==> config.mk <==
export PLATFORM = asap7
export DESIGN_NAME = tlul_reg_responder_flat
export DESIGN_NICKNAME = d
export VERILOG_FILES = /design/src/rtl/tlul_pkg.sv /design/src/rtl/tlul_reg_responder_if.sv /design/src/rtl/tlul_rsp_fifo.sv /design/src/rtl/tlul_reg_responder.sv /design/src/flat_wrapper.sv
export SDC_FILE = /design/constraint.sdc
export NUM_CORES = 1
export LEC_CHECK = 0
export ABC_AREA = 1
export BUFFER_PORTS_ARGS = -buffer_cell BUFx2_ASAP7_75t_R
export CAP_MARGIN = 25
export CORE_UTILIZATION = 59
export CORNER = TC
export DETAILED_ROUTE_END_ITERATION = 6
export GPL_ROUTABILITY_DRIVEN = 0
export PLACE_DENSITY = 0.8
export SLEW_MARGIN = 20
export SYNTH_ARGS = -nofsm -noshare
export SYNTH_HDL_FRONTEND = slang
export SYNTH_HIERARCHICAL = 1
export SYNTH_MINIMUM_KEEP_SIZE = 0
export SYNTH_SLANG_ARGS = --single-unit
==> constraint.sdc <==
# times in ps, capacitances in fF
create_clock -name clk_i -period 380 [get_ports clk_i]
set_input_delay 19 -clock clk_i [delete_from_list [all_inputs] [get_ports clk_i]]
set_output_delay 19 -clock clk_i [all_outputs]
set_load 2 [all_outputs]
==> src/rtl/tlul_pkg.sv <==
// Shared TL-UL definitions for the register responder.
// Contents: bus width constants, channel A/D opcode enums, the packed
// host-to-device and device-to-host channel structs, the response-buffer
// entry type and the request decode-error helper.
package tlul_pkg;

   localparam int unsigned TL_AW  = 8;
   localparam int unsigned TL_DW  = 32;
   localparam int unsigned TL_SW  = 4;
   localparam int unsigned TL_DBW = 4;

   typedef enum logic [2:0] {
      PutFullData    = 3'h0,
      PutPartialData = 3'h1,
      Get            = 3'h4
   } tl_a_op_e;

   typedef enum logic [2:0] {
      AccessAck     = 3'h0,
      AccessAckData = 3'h1
   } tl_d_op_e;

   typedef struct packed {
      logic              a_valid;
      logic [2:0]        a_opcode;
      logic [TL_AW-1:0]  a_address;
      logic [TL_DW-1:0]  a_data;
      logic [TL_DBW-1:0] a_mask;
      logic [TL_SW-1:0]  a_source;
      logic              d_ready;
   } tl_h2d_t;

   typedef struct packed {
      logic             d_valid;
      logic [2:0]       d_opcode;
      logic [TL_DW-1:0] d_data;
      logic [TL_SW-1:0] d_source;
      logic             d_error;
      logic             a_ready;
   } tl_d2h_t;

   // One buffered response.
   typedef struct packed {
      logic [2:0]       d_opcode;
      logic [TL_DW-1:0] d_data;
      logic [TL_SW-1:0] d_source;
      logic             d_error;
   } tl_rsp_t;

   // Request is erroneous if it targets a missing register, is not word
   // aligned, uses an unsupported opcode, or is a full put without all lanes.
   function automatic logic req_err(input logic [2:0]        op,
                                    input logic [TL_AW-1:0]  addr,
                                    input logic [TL_DBW-1:0] mask,
                                    input int unsigned       nregs);
      logic bad_idx;
      logic bad_align;
      logic bad_op;
      logic bad_mask;
      bad_idx   = ({26'd0, addr[7:2]} >= nregs);
      bad_align = (addr[1:0] != 2'b00);
      bad_op    = !((op == PutFullData) || (op == PutPartialData) || (op == Get));
      bad_mask  = (op == PutFullData) && (mask != 4'hF);
      return bad_idx || bad_align || bad_op || bad_mask;
   endfunction

endpackage

==> src/rtl/tlul_reg_responder_if.sv <==
// TL-UL bus bundle between a host and the register responder.
//   h2d : channel A request plus d_ready (driven by the host)
//   d2h : channel D response plus a_ready (driven by the device)
// Modports: master (host side), slave (device side).
interface tlul_reg_responder_if;
   import tlul_pkg::*;

   tl_h2d_t h2d;
   tl_d2h_t d2h;

   modport master (output h2d, input d2h);
   modport slave  (input h2d, output d2h);

endinterface

==> src/rtl/tlul_rsp_fifo.sv <==
// Response buffer for the register responder: an in-order FIFO of tl_rsp_t.
// Ports:
//   clk_i, rst_ni : clock, synchronous active-low reset (empties the buffer)
//   push, wdata   : enqueue request and entry
//   pop           : dequeue request (head is consumed)
//   rdata         : head entry, meaningful while !empty
//   full, empty   : occupancy flags
module tlul_rsp_fifo
   import tlul_pkg::*;
#(
   parameter int unsigned Depth = 2
) (
   input  logic    clk_i,
   input  logic    rst_ni,
   input  logic    push,
   input  tl_rsp_t wdata,
   input  logic    pop,
   output tl_rsp_t rdata,
   output logic    full,
   output logic    empty
);

   localparam int unsigned PW = (Depth > 1) ? $clog2(Depth) : 1;
   localparam int unsigned CW = $clog2(Depth + 1);

   tl_rsp_t         mem [Depth];
   logic [PW-1:0]   wptr;
   logic [PW-1:0]   rptr;
   logic [CW-1:0]   cnt;
   logic            do_push;
   logic            do_pop;

   function automatic logic [PW-1:0] ptr_inc(input logic [PW-1:0] p);
      return (p == PW'(Depth - 1)) ? '0 : p + 1'b1;
   endfunction

   assign full  = (cnt == CW'(Depth));
   assign empty = (cnt == '0);

   // A simultaneous pop frees the slot a push needs, so push-while-full is
   // legal when paired with a pop.
   assign do_pop  = pop && !empty;
   assign do_push = push && (!full || do_pop);

   always_ff @(posedge clk_i) begin
      if (!rst_ni) begin
         wptr <= '0;
         rptr <= '0;
         cnt  <= '0;
      end else begin
         if (do_push) wptr <= ptr_inc(wptr);
         if (do_pop)  rptr <= ptr_inc(rptr);
         case ({do_push, do_pop})
            2'b10:   cnt <= cnt + 1'b1;
            2'b01:   cnt <= cnt - 1'b1;
            default: cnt <= cnt;
         endcase
      end
   end

   always_ff @(posedge clk_i) begin
      if (do_push) mem[wptr] <= wdata;
   end

   assign rdata = mem[rptr];

endmodule

==> src/rtl/tlul_reg_responder.sv <==
// TL-UL device-side CSR endpoint serving NumRegs 32-bit registers.
// Requests are decoded at acceptance; each yields one response that is
// queued in an in-order buffer so back-to-back requests can be taken while
// the host stalls channel D.
// Ports:
//   clk_i  : clock, rising edge
//   rst_ni : synchronous active-low reset
//   tl     : TL-UL slave bundle (channel A in, channel D out, a_ready/d_ready)
//   regs_o : flattened register contents, reg k at [k*32 +: 32]
module tlul_reg_responder
   import tlul_pkg::*;
#(
   parameter int unsigned NumRegs     = 8,
   parameter int unsigned RspDepth    = 2,
   parameter logic [31:0] RegResetVal = 32'h0
) (
   input  logic                    clk_i,
   input  logic                    rst_ni,
   tlul_reg_responder_if.slave     tl,
   output logic [NumRegs*32-1:0]   regs_o
);

   logic [NumRegs-1:0][31:0] regs_q;
   logic                     rdy_q;
   logic                     full;
   logic                     empty;
   logic                     a_ready;
   logic                     accept_p0;
   logic                     err_p0;
   logic                     wr_en_p0;
   logic [5:0]               idx_p0;
   logic [31:0]              rd_data_p0;
   tl_rsp_t                  rsp_p0;
   tl_rsp_t                  rsp_p1;
   tl_d2h_t                  d2h;

   // ---- Stage p0: acceptance and decode --------------------------------
   // a_ready comes from buffer occupancy only; rdy_q keeps it low while in
   // reset and raises it on the first cycle after release.
   assign a_ready   = rdy_q && !full;
   assign accept_p0 = tl.h2d.a_valid && a_ready;
   assign idx_p0    = tl.h2d.a_address[7:2];
   assign err_p0    = req_err(tl.h2d.a_opcode, tl.h2d.a_address,
                              tl.h2d.a_mask, NumRegs);
   assign wr_en_p0  = accept_p0 && !err_p0 &&
                      ((tl.h2d.a_opcode == PutFullData) ||
                       (tl.h2d.a_opcode == PutPartialData));

   always_comb begin
      rd_data_p0 = '0;
      for (int k = 0; k < NumRegs; k++) begin
         if (idx_p0 == 6'(k)) rd_data_p0 = regs_q[k];
      end
   end

   always_comb begin
      rsp_p0          = '0;
      rsp_p0.d_source = tl.h2d.a_source;
      rsp_p0.d_error  = err_p0;
      rsp_p0.d_opcode = (tl.h2d.a_opcode == Get) ? AccessAckData : AccessAck;
      if ((tl.h2d.a_opcode == Get) && !err_p0) rsp_p0.d_data = rd_data_p0;
   end

   always_ff @(posedge clk_i) begin
      if (!rst_ni) rdy_q <= 1'b0;
      else         rdy_q <= 1'b1;
   end

   always_ff @(posedge clk_i) begin
      if (!rst_ni) begin
         for (int k = 0; k < NumRegs; k++) regs_q[k] <= RegResetVal;
      end else if (wr_en_p0) begin
         for (int k = 0; k < NumRegs; k++) begin
            for (int b = 0; b < 4; b++) begin
               if ((idx_p0 == 6'(k)) && tl.h2d.a_mask[b])
                  regs_q[k][8*b +: 8] <= tl.h2d.a_data[8*b +: 8];
            end
         end
      end
   end

   assign regs_o = regs_q;

   // ---- Stage p1: response buffer and channel D ------------------------
   tlul_rsp_fifo #(.Depth(RspDepth)) u_rsp_fifo (
      .clk_i  (clk_i),
      .rst_ni (rst_ni),
      .push   (accept_p0),
      .wdata  (rsp_p0),
      .pop    (tl.h2d.d_ready),
      .rdata  (rsp_p1),
      .full   (full),
      .empty  (empty)
   );

   // Channel D fields read as zero whenever nothing is pending, which also
   // covers the reset state.
   always_comb begin
      d2h         = '0;
      d2h.a_ready = a_ready;
      if (!empty) begin
         d2h.d_valid  = 1'b1;
         d2h.d_opcode = rsp_p1.d_opcode;
         d2h.d_data   = rsp_p1.d_data;
         d2h.d_source = rsp_p1.d_source;
         d2h.d_error  = rsp_p1.d_error;
      end
   end

   assign tl.d2h = d2h;

endmodule

==> src/flat_wrapper.sv <==
// flat-port wrapper written by rule: the top's interface ports become plain ports
module tlul_reg_responder_flat import tlul_pkg::*;
#(
   parameter int unsigned NumRegs     = 8,
   parameter int unsigned RspDepth    = 2,
   parameter logic [31:0] RegResetVal = 32'h0
)
  (clk_i, rst_ni, regs_o, tl_h2d, tl_d2h);
  tlul_reg_responder_if tl_i ();
  input  logic clk_i;
  input  logic rst_ni;
  output logic [NumRegs*32-1:0] regs_o;
  input wire logic [$bits(tl_i.h2d)-1:0] tl_h2d;
  output wire logic [$bits(tl_i.d2h)-1:0] tl_d2h;
  assign tl_i.h2d = tl_h2d;
  assign tl_d2h = tl_i.d2h;
  tlul_reg_responder #(.NumRegs(NumRegs), .RspDepth(RspDepth), .RegResetVal(RegResetVal)) u_core (.clk_i(clk_i), .rst_ni(rst_ni), .tl(tl_i), .regs_o(regs_o));
endmodule
======== Word level (Yosys, flattened, before mapping) ========
Memory sizes are Yosys's and may differ from the RTL's. A register that Yosys moved wholly into a read port is not among the register bits.
Index checks and enable logic that the tools add are counted.
storage, ports and cells
  bits of input ports ..................... 55
  RAM bits ................................ 76
  output and inout port bits .............. 298
  memories kept ........................... 1
  flip-flop bits (word level) ............. 261
  logic and storage cells ................. 161
memory list
  memory                 words  width  rd ports  clocked after Yosys merged registers in  wr ports  line                 text
  u_core.u_rsp_fifo.mem  2      38     1         1                                        1         tlul_rsp_fifo.sv:26  tl_rsp_t mem [Depth];
cells by class
  $add $sub $neg .......................... 4
  reduce and logical (&&, ||, !) cells .... 87
  $lt $le $gt $ge ......................... 1
  multiplexer cells ....................... 19
  eq/ne operators ......................... 13
operators with widths
  cell                                                 number
  two-way mux 32 bit                                   9
  AND reduction 2 bit                                  32
  two-way mux 41 bit                                   1
  logical AND 1 bit                                    40
  == test 6 x 3 -> 1 bit, second input constant        4
  == test 6 x 2 -> 1 bit, second input constant        2
  two-way mux 1 bit                                    8
  == test 6 x 1 -> 1 bit, second input constant        1
  >= comparator 6 x 4 -> 1 bit, second input constant  1
  logical NOT 6 bit                                    1
  logical OR 1 bit                                     6
  == test 2 bit, second input constant                 2
  logical NOT 1 bit                                    4
  inequality test 4 bit, second input constant         1
  one-hot mux 2 bit (2 select lines)                   1
  nonzero test 2 bit                                   2
  == test 3 x 1 -> 1 bit, second input constant        1
  == test 3 bit, second input constant                 1
  logical NOT 3 bit                                    1
  adder 1 bit, second input constant                   2
  adder 2 x 1 -> 2 bit, second input constant          1
  == test 2 x 1 -> 1 bit, second input constant        1
  logical NOT 2 bit                                    1
  subtractor 2 x 1 -> 2 bit, second input constant     1

======== Depth between registers and ports, before layout ========
Gate-level depths: netlist of the first run.
  word-level depth ........................ 10
  depth in mapped cells ................... 11
  gate-level depth less buffers ........... 10

======== Hierarchy ========
Netlist of the first run, hierarchy kept.
modules (own cells, without submodules)
  module              instances  area an instance (um^2)  seq. area each (um^2)  cells each
  tlul_reg_responder  1          251.870                  74.941                 1894
  tlul_rsp_fifo       1          56.104                   24.786                 421

======== Worst setup path before layout of the first run ========
No wires, ideal clock.
  path type ............................... register to register
  start ................................... reg u_core.u_rsp_fifo.cnt[1]
  end ..................................... reg u_core.regs_q, in the netlist u_core/regs_o[167]
  setup time .............................. 20.3 ps
  data required time ...................... 359.7 ps
  path buffers ............................ 2
  clock period less this slack ............ 311.5 ps
  path slack .............................. 68.5 ps
  stages on the path, launching flop included .. 12
  arrival ................................. 291.1 ps
  path through ............................ DFFHQNx1 -> INVx2 -> NAND2x2 -> INVx1 -> NOR2x1 -> NAND3x1 -> NOR3x2 -> BUFx12f -> NAND3x2 -> BUFx12f -> OAI21x1 -> NOR2x2
on the way
  word-level cells in the longest chain between the ends .. 7
RTL lines
  element                          line                      text
  start: declaration               tlul_rsp_fifo.sv:29       logic [CW-1:0] cnt;
  start signal: assignment         tlul_rsp_fifo.sv:54       2'b10: cnt <= cnt + 1'b1;
  start signal: assignment         tlul_rsp_fifo.sv:55       2'b01: cnt <= cnt - 1'b1;
  start signal: assignment         tlul_rsp_fifo.sv:56       default: cnt <= cnt;
  == test 2 bit                    tlul_rsp_fifo.sv:37       assign full = (cnt == CW'(Depth));
  named net u_core.full            tlul_reg_responder.sv:25  logic full;
  logical NOT 1 bit                tlul_reg_responder.sv:40  assign a_ready = rdy_q && !full;
  logical AND 1 bit                tlul_reg_responder.sv:40
  named net u_core.a_ready         tlul_reg_responder.sv:27  logic a_ready;
  logical AND 1 bit                tlul_reg_responder.sv:41  assign accept_p0 = tl.h2d.a_valid && a_ready;
  logical AND 1 bit (2 in series)  tlul_reg_responder.sv:45  assign wr_en_p0 = accept_p0 && !err_p0 &&
  AND reduction 2 bit (no line)    n/a
  end signal: indexed assignment   tlul_reg_responder.sv:76  regs_q[k][8*b +: 8] <= tl.h2d.a_data[8*b +: 8];
  end: declaration                 tlul_reg_responder.sv:23  logic [NumRegs-1:0][31:0] regs_q;
The timed path passes the listed nets, and every way through them passes these cells.
A chain may end at the register's enable or synchronous reset.

======== Worst setup path after layout of the first run ========
  start ................................... reg u_core.u_rsp_fifo.cnt[1]
  end ..................................... reg u_core.regs_q, in the netlist u_core/regs_o[115]
on the way
  word-level cells in the longest chain between the ends .. 7
RTL lines
  element                          line
  == test 2 bit                    tlul_rsp_fifo.sv:37
  named net u_core.full            tlul_reg_responder.sv:25
  logical NOT 1 bit                tlul_reg_responder.sv:40
  logical AND 1 bit                tlul_reg_responder.sv:40
  logical AND 1 bit                tlul_reg_responder.sv:41
  logical AND 1 bit (2 in series)  tlul_reg_responder.sv:45
  AND reduction 2 bit (no line)    n/a
The timed path passes the listed nets, and every way through them passes these cells.

==> results_dict.tcl, run 1 <==
set metrics [dict create \
    wl_m3_um 3230 \
    r2r_cells 10 \
    max_freq_mhz 2760 \
    drt-vias-per-instance 7.13 \
    num-fill-cells 2612 \
    htreeDepth 1 \
    worstSkewPairLatency_ps 91 \
    endpoint_kind "register" \
    yosys.cell_types.count 33 \
    rows 84 \
    synth_top_cell_by_area "DFFHQNx1" \
    p_leak_uw 0.339 \
    cp_max_fo 16 \
    crit_type "register to register" \
    start_util_pct 59.6 \
    clock-sinks 342 \
    startpoint_type "register" \
    skew_ps 8.67 \
    final_nets 2728 \
    wl_m4_um 818 \
    setup_viol 0 \
    p_total_uw 2150 \
    ant_nets 0 \
    synth_area_um2 308 \
    hpwl_um 5330 \
    post_drt_wl_per_cell_um 2.48 \
    p_per_area_nw_per_um2 6330 \
    yosys_most_used_dff "DFFHQNx1" \
    hold_class "input port to register" \
    cts_buffers 19 \
    drv_cap 0 \
    drt-initial-drc-count 326 \
    routed_wl_um 7070 \
    yosys_warnings 34 \
    grt_overflow_total 0 \
    status "finished, final reports clean" \
    die_x_um 24.8 \
    cts_max_path_buffers 3 \
    track_usage_pct 13.7 \
    required_ps 459 \
    grt_pass1_wl_um 10700 \
    maxSlewViolCount 0 \
    reg2reg_from "u_core/u_rsp_fifo/cnt[1]" \
    cts.clk_slew.worst_paths_ps 19 \
    area_growth_pct 10.2 \
    design.die.area_um2 617 \
    min-delay-start "tl_h2d[11]" \
    rr_endpoint "u_core/regs_o[115]" \
    via_count 20324 \
    drt_pre_antenna_iters 4 \
    worstPathArrival_ps 440 \
    synth_seq_area_share_pct 32.4 \
    worst_pin_slew_ps 170 \
    grt_pass1_vias 19022 \
    rsz0062_at_grt "false" \
    regToRegSetupSlack_ps 18 \
    drive_gt1_share_pct 43.0 \
    placed_cells 2711 \
    utilization_pct 65.7 \
    die_height_um 24.8 \
    instances_no_fill 2852 \
    antenna_cells 0 \
    avgSynthCellArea_um2 0.133 \
    ir_worst_vdd_v 0.00336 \
    synth_area_leaders "DFFHQNx1, OAI21x1, NOR2x2" \
    tritoncts "done" \
    drt-m2-wl_um 2770 \
    regArea_um2 99.8 \
    tns_ps 0 \
    multi_input_area_um2 174 \
    drc_errors 0 \
    fin_crit_ps 362 \
    grt_max_degree 80 \
    hold_viol 0 \
    io_buffers 352 \
    core_area_um2 517 \
    ys_ff_latch 342 \
    hold_end "u_core/regs_o[66]" \
    layout_setup_ws_ps 18.2 \
    cts_root_buffer "BUFx8" \
    post-route-period-util_pct 95.2 \
    dp_slack_ps 26.4 \
    async_flop_share_pct 0 \
    synth_top_cell_area_share_pct 32.4 \
    synthCells 2315 \
    slew_headroom_pct 46.9 \
    io-pin-count 353 \
    hold_depth 5 \
]
## flip-flops by register name, summed over array words and instances (netlist names), named ones only
register	count
u_core/rdy_q	1
u_core/regs_o	256
u_core/u_rsp_fifo/cnt	2
u_core/u_rsp_fifo/mem	80
u_core/u_rsp_fifo/rptr	1
u_core/u_rsp_fifo/wptr	1
## power by group
| part | switching [uW] | internal [uW] |
|---|---|---|
| sequential | 20.3 | 1110 |
| clock | 376 | 400 |
| combinational | 160 | 82.7 |
## through the flow
stage	area, um2	hold WS (ps)
4_1_cts	338	1.07
6_report	339	5.78
3_5_place_dp	323	48.1
2_1_floorplan	308	8.39
3_3_place_gp	323	47.7
5_1_grt	339	1.01
## worst max-delay path: stages (launching register included)
cell and delay [ps]:
DFFHQNx1 63, INVx2 24, NAND2x2 13, INVx1 13, NOR2x1 17, NAND3x1 26, NOR3x2 26, BUFx6f 43
NAND3x2 65, AND2x2 38, NOR2x2 11
## layout make-up
class	instances	area share, %
sequential	342	29.4
multi-input combinational	1489	51.2
clock buffer	29	2.13
clock inverter	3	0.210
timing repair buffer	502	11.5
inverter	315	4.09
tap	168	1.44
tie	4	0.0516
## metal layers
layer	up-vias	share of wire (%)	GRT usage, %
M1	7827	-	-
M2	11030	39	34.3
M3	1218	46	26.2
M4	245	12	3.80
M5	4	3.5	2.58
M6	0	0.028	0
M7	-	0	0
## layout by cell type, fill, tap and decap left out, drive strengths merged
master and instances:
XOR2 2, AO21 21, INV 316, OR3 1
AOI211 32, DFFHQN 342, NAND3 37, CKINVDC 2
NOR2 361, OA21 22, OR4 1, OAI22 7
AND3 35, OAI21 395, AND2 302, AOI21 58
TIELO 4, NOR3 19, BUF 531, NAND2 193
AND4 3
## cell families after synthesis
group | share of synthesized area, %
buffers and inverters | 11.2
DFF | 32.4
other | 0.0142
and+or+nand+nor | 35.7
AOI/OAI and AO/OA | 20.6
xor gates and xnor gates | 0.104
## repair_timing
item,in CTS,in global routing
hold buffers,102,0
setup buffers,0,6
resized for setup,0,1
setup endpoints to repair,0,55
hold endpoints to repair,273,0
## synth_stat cells, types with 22 or more instances
cell type and instances:
NAND3x2 31, AND2x2 242, AND2x4 60, DFFHQNx1 342, NAND2x1 181, INVx1 310
BUFx2 72, OAI21x1 395, BUFx12f 31, AOI21x1 58, NOR2x1 121, AND3x1 35
NOR2x2 240, AOI211x1 32, OA21x2 22
## worst max-delay path by stage
stage,start,cells after the start,slack (ps),endpoint
final,u_core/u_rsp_fifo/cnt[1],10,18,u_core/regs_o[115]
after global routing,u_core/u_rsp_fifo/cnt[1],10,4,u_core/regs_o[115]
after CTS,u_core/u_rsp_fifo/cnt[0],6,7,tl_d2h[13]
after detailed placement,u_core/u_rsp_fifo/cnt[1],10,26,u_core/regs_o[38]
after global placement,u_core/u_rsp_fifo/cnt[1],10,32,u_core/regs_o[39]
after floorplan,u_core/u_rsp_fifo/cnt[1],11,69,u_core/regs_o[167]
(Power assumes the default switching activity.)
==> inputs of run 2 (changes only) <==
- CORE_UTILIZATION: 59 -> 58
- SYNTH_HIERARCHICAL: 1 -> not set
- SYNTH_MINIMUM_KEEP_SIZE: 0 -> not set
==> run 2 against run 1 <==
Critical path depth fell by 4. First-iteration DRC count down 4.0%. Cell count is 1.0% higher. Non-clock buffer count shrank 3. Area after synthesis fell by 8.5%. Sequential share of layout area increased by 1.2 points. Hold slack worse by 4.1 ps. Power rose by 6.3%. Sequential power grew 4%. Worst setup slack better by 5.3 ps.
==> results_dict.tcl, run 2 <==
set metrics [dict create \
    hold_class "input port to register" \
    max_freq_mhz 2810 \
    post_drt_wl_per_cell_um 2.36 \
    io-pin-count 353 \
    yosysMostFrequentCell "NOR2x1" \
    async_flop_share_pct 0 \
    largest_reg_flops 256 \
    tritoncts "done" \
    p_per_area_nw_per_um2 7090 \
    startpoint_type "register" \
    clock-sinks 338 \
    area_growth_pct 14.2 \
    postCtsSetupRepairBufs 0 \
    design.die.area_um2 578 \
    routed_wl_um 6800 \
    rsz0062_at_grt "false" \
    regArea_um2 98.6 \
    io_buffers 350 \
    place_area_um2 309 \
    skew_ps 10.1 \
    ir_worst_vdd_v 0.00707 \
    synth_top_cell_by_area "DFFHQNx1" \
    yosys_warnings 1 \
    synth_top_cell_area_share_pct 35.0 \
    holdWs_ps 1.65 \
    critPathMaxStageDelay_ps 56 \
    grt_overflow_total 0 \
    required_ps 361 \
    grt_pass1_vias 18809 \
    endpoint_kind "output port" \
    yosys_most_used_dff "DFFHQNx1" \
    cts.clk_slew.worst_paths_ps 19 \
    worstPathArrival_ps 337 \
    via_count 20478 \
    slew_headroom_pct 46.2 \
    antenna_cells 0 \
    fin_crit_ps 356 \
    crit_type "register to output port" \
    status "finished, final reports clean" \
    worstPathCellList "BUFx3 > AND2x2 > INVx2 > BUFx4f > OA211x2 > BUFx2" \
    num-fill-cells 2544 \
    post-route-period-util_pct 93.8 \
    drt-vias-per-instance 7.11 \
    drt_pre_antenna_iters 4 \
    synthCells 2319 \
    cts_root_buffer "BUFx8" \
    track_usage_pct 13.9 \
    drv_cap 0 \
    cp_max_fo 17 \
    drive_gt1_share_pct 34.4 \
    grt_max_degree 65 \
    cts_buffers 20 \
    rows 81 \
    cts_max_path_buffers 3 \
    synth_seq_area_share_pct 35.0 \
    yosys.cell_types.count 27 \
    ys_ff_latch 338 \
    drt-initial-drc-count 313 \
    hold_viol 0 \
    worstSkewPairLatency_ps 93 \
    die_height_um 24.0 \
    layout_commonest_cell "NOR2x1" \
    htreeDepth 1 \
    worst_pin_slew_ps 172 \
    design_area_um2 322 \
    grt_pass1_wl_um 10400 \
    synth_area_um2 282 \
    ant_nets 0 \
    cp_num_buf_inv 4 \
    tns_ps 0 \
    crit_family "buffers and inverters" \
    hpwl_um 5160 \
    avgSynthCellArea_um2 0.121 \
    maxSlewViolCount 0 \
    drc_errors 0 \
    worst_path_max_delay_cell "DFFHQNx1" \
    die_x_um 24.0 \
    start_util_pct 58.6 \
    final_cell_mix "NOR2x1, BUFx2, INVx1" \
    core_area_um2 481 \
    p_leak_uw 0.318 \
    setup_viol 0 \
    synthTopCellsByCount "NOR2x1, INVx1, DFFHQNx1" \
    synth_area_leaders "DFFHQNx1, NOR2x1, OAI21x1" \
    multi_input_area_um2 155 \
    final_nets 2761 \
]
[run 2: cell count changes in the layout (fill, tap and decap cells not counted), sizes merged, moves of 7 or more]
| cell | previous run | this run |
|---|---|---|
| AND3 | 35 | 4 |
| AO21 | 21 | 13 |
| AOI21 | 58 | 101 |
| INV | 316 | 384 |
| NAND2 | 193 | 59 |
| NAND3 | 37 | 26 |
| NOR2 | 361 | 469 |
| NOR3 | 19 | 79 |
| OA21 | 22 | 2 |
| OA211 | 0 | 39 |
| OAI21 | 395 | 322 |
| OAI22 | 7 | 0 |
| OR2 | 0 | 19 |
[run 2: layout make-up]
cell class	instances	area share, %
Timing Repair Buffer	499	12.1
Tap cell	162	1.47
Multi-Input combinational cell	1467	48.2
Sequential cell	338	30.6
Inverter	378	5.16
Clock inverter	6	0.159
Clock buffer	29	2.26
Tie cell	2	0.0272
[run 2: metal layers]
metal  wire [um]  share of wire [%]  global-route usage, %  vias up
M7             0                  0                      0        -
M6             0                  0                      0        0
M1             -                  -                      -     7917
M3          3290                 48                   28.6     1271
M2          2530                 37                   33.3    11048
M5           219                3.2                   2.76        2
M4           754                 11                   3.28      240
[run 2: cells by family (layout without fill, tap and decap cells)]
family          Yosys count  in the layout  synth area share [%]
other cells               1              2                0.0155
buf+inv                 513            912                  9.94
simple gates            958            958                  33.5
compound gates          509            509                  21.6
flops                   338            338                  35.0
[run 2: stage by stage]
stage          utilization, %  setup slack (ps)  instances  total power (uW)
4_1_cts                  66.9              2.92       2881              2280
3_5_place_dp             64.2              31.8       2776              1520
5_1_grt                  66.9              12.1       2881              2330
3_3_place_gp             64.2              36.7       2776              1510
2_1_floorplan               -              62.1       2320              1460
6_report                 66.9              23.6       2881              2280
[run 2: worst reg2reg max path: stages (launching register included)]
cell and delay, ps:
DFFHQNx1 58, INVx1 17, AO21x1 36, NOR3x2 36, NAND3x2 61, BUFx3 49, NOR2x2 30, AND2x2 41
NOR2x2 10
[run 2: final timing paths]
check,startpoint,endpoint,slack (ps),cells after the start
worst min-delay path,tl_h2d[11],u_core.regs_o[194],2,5
worst min register to register,u_core.u_rsp_fifo.rptr,register,59,2
worst max-delay path,u_core.u_rsp_fifo.cnt[0],tl_d2h[15],24,6
worst max register to register,u_core.u_rsp_fifo.cnt[1],u_core.regs_o[22],26,8
[run 2: what timing repair did]
action	in CTS	in global routing
gates resized for setup	0	2
hold buffers	70	0
endpoints found under the setup margin	0	11
endpoints found under the hold margin	268	0
[run 2: report_power, final]
group	internal, uW	switching, uW	total (uW)	leakage [uW]
combinational	129	186	316	0.231
clock	401	383	784	0.0117
sequential	1150	29.0	1180	0.0748
total	1680	598	2280	0.318
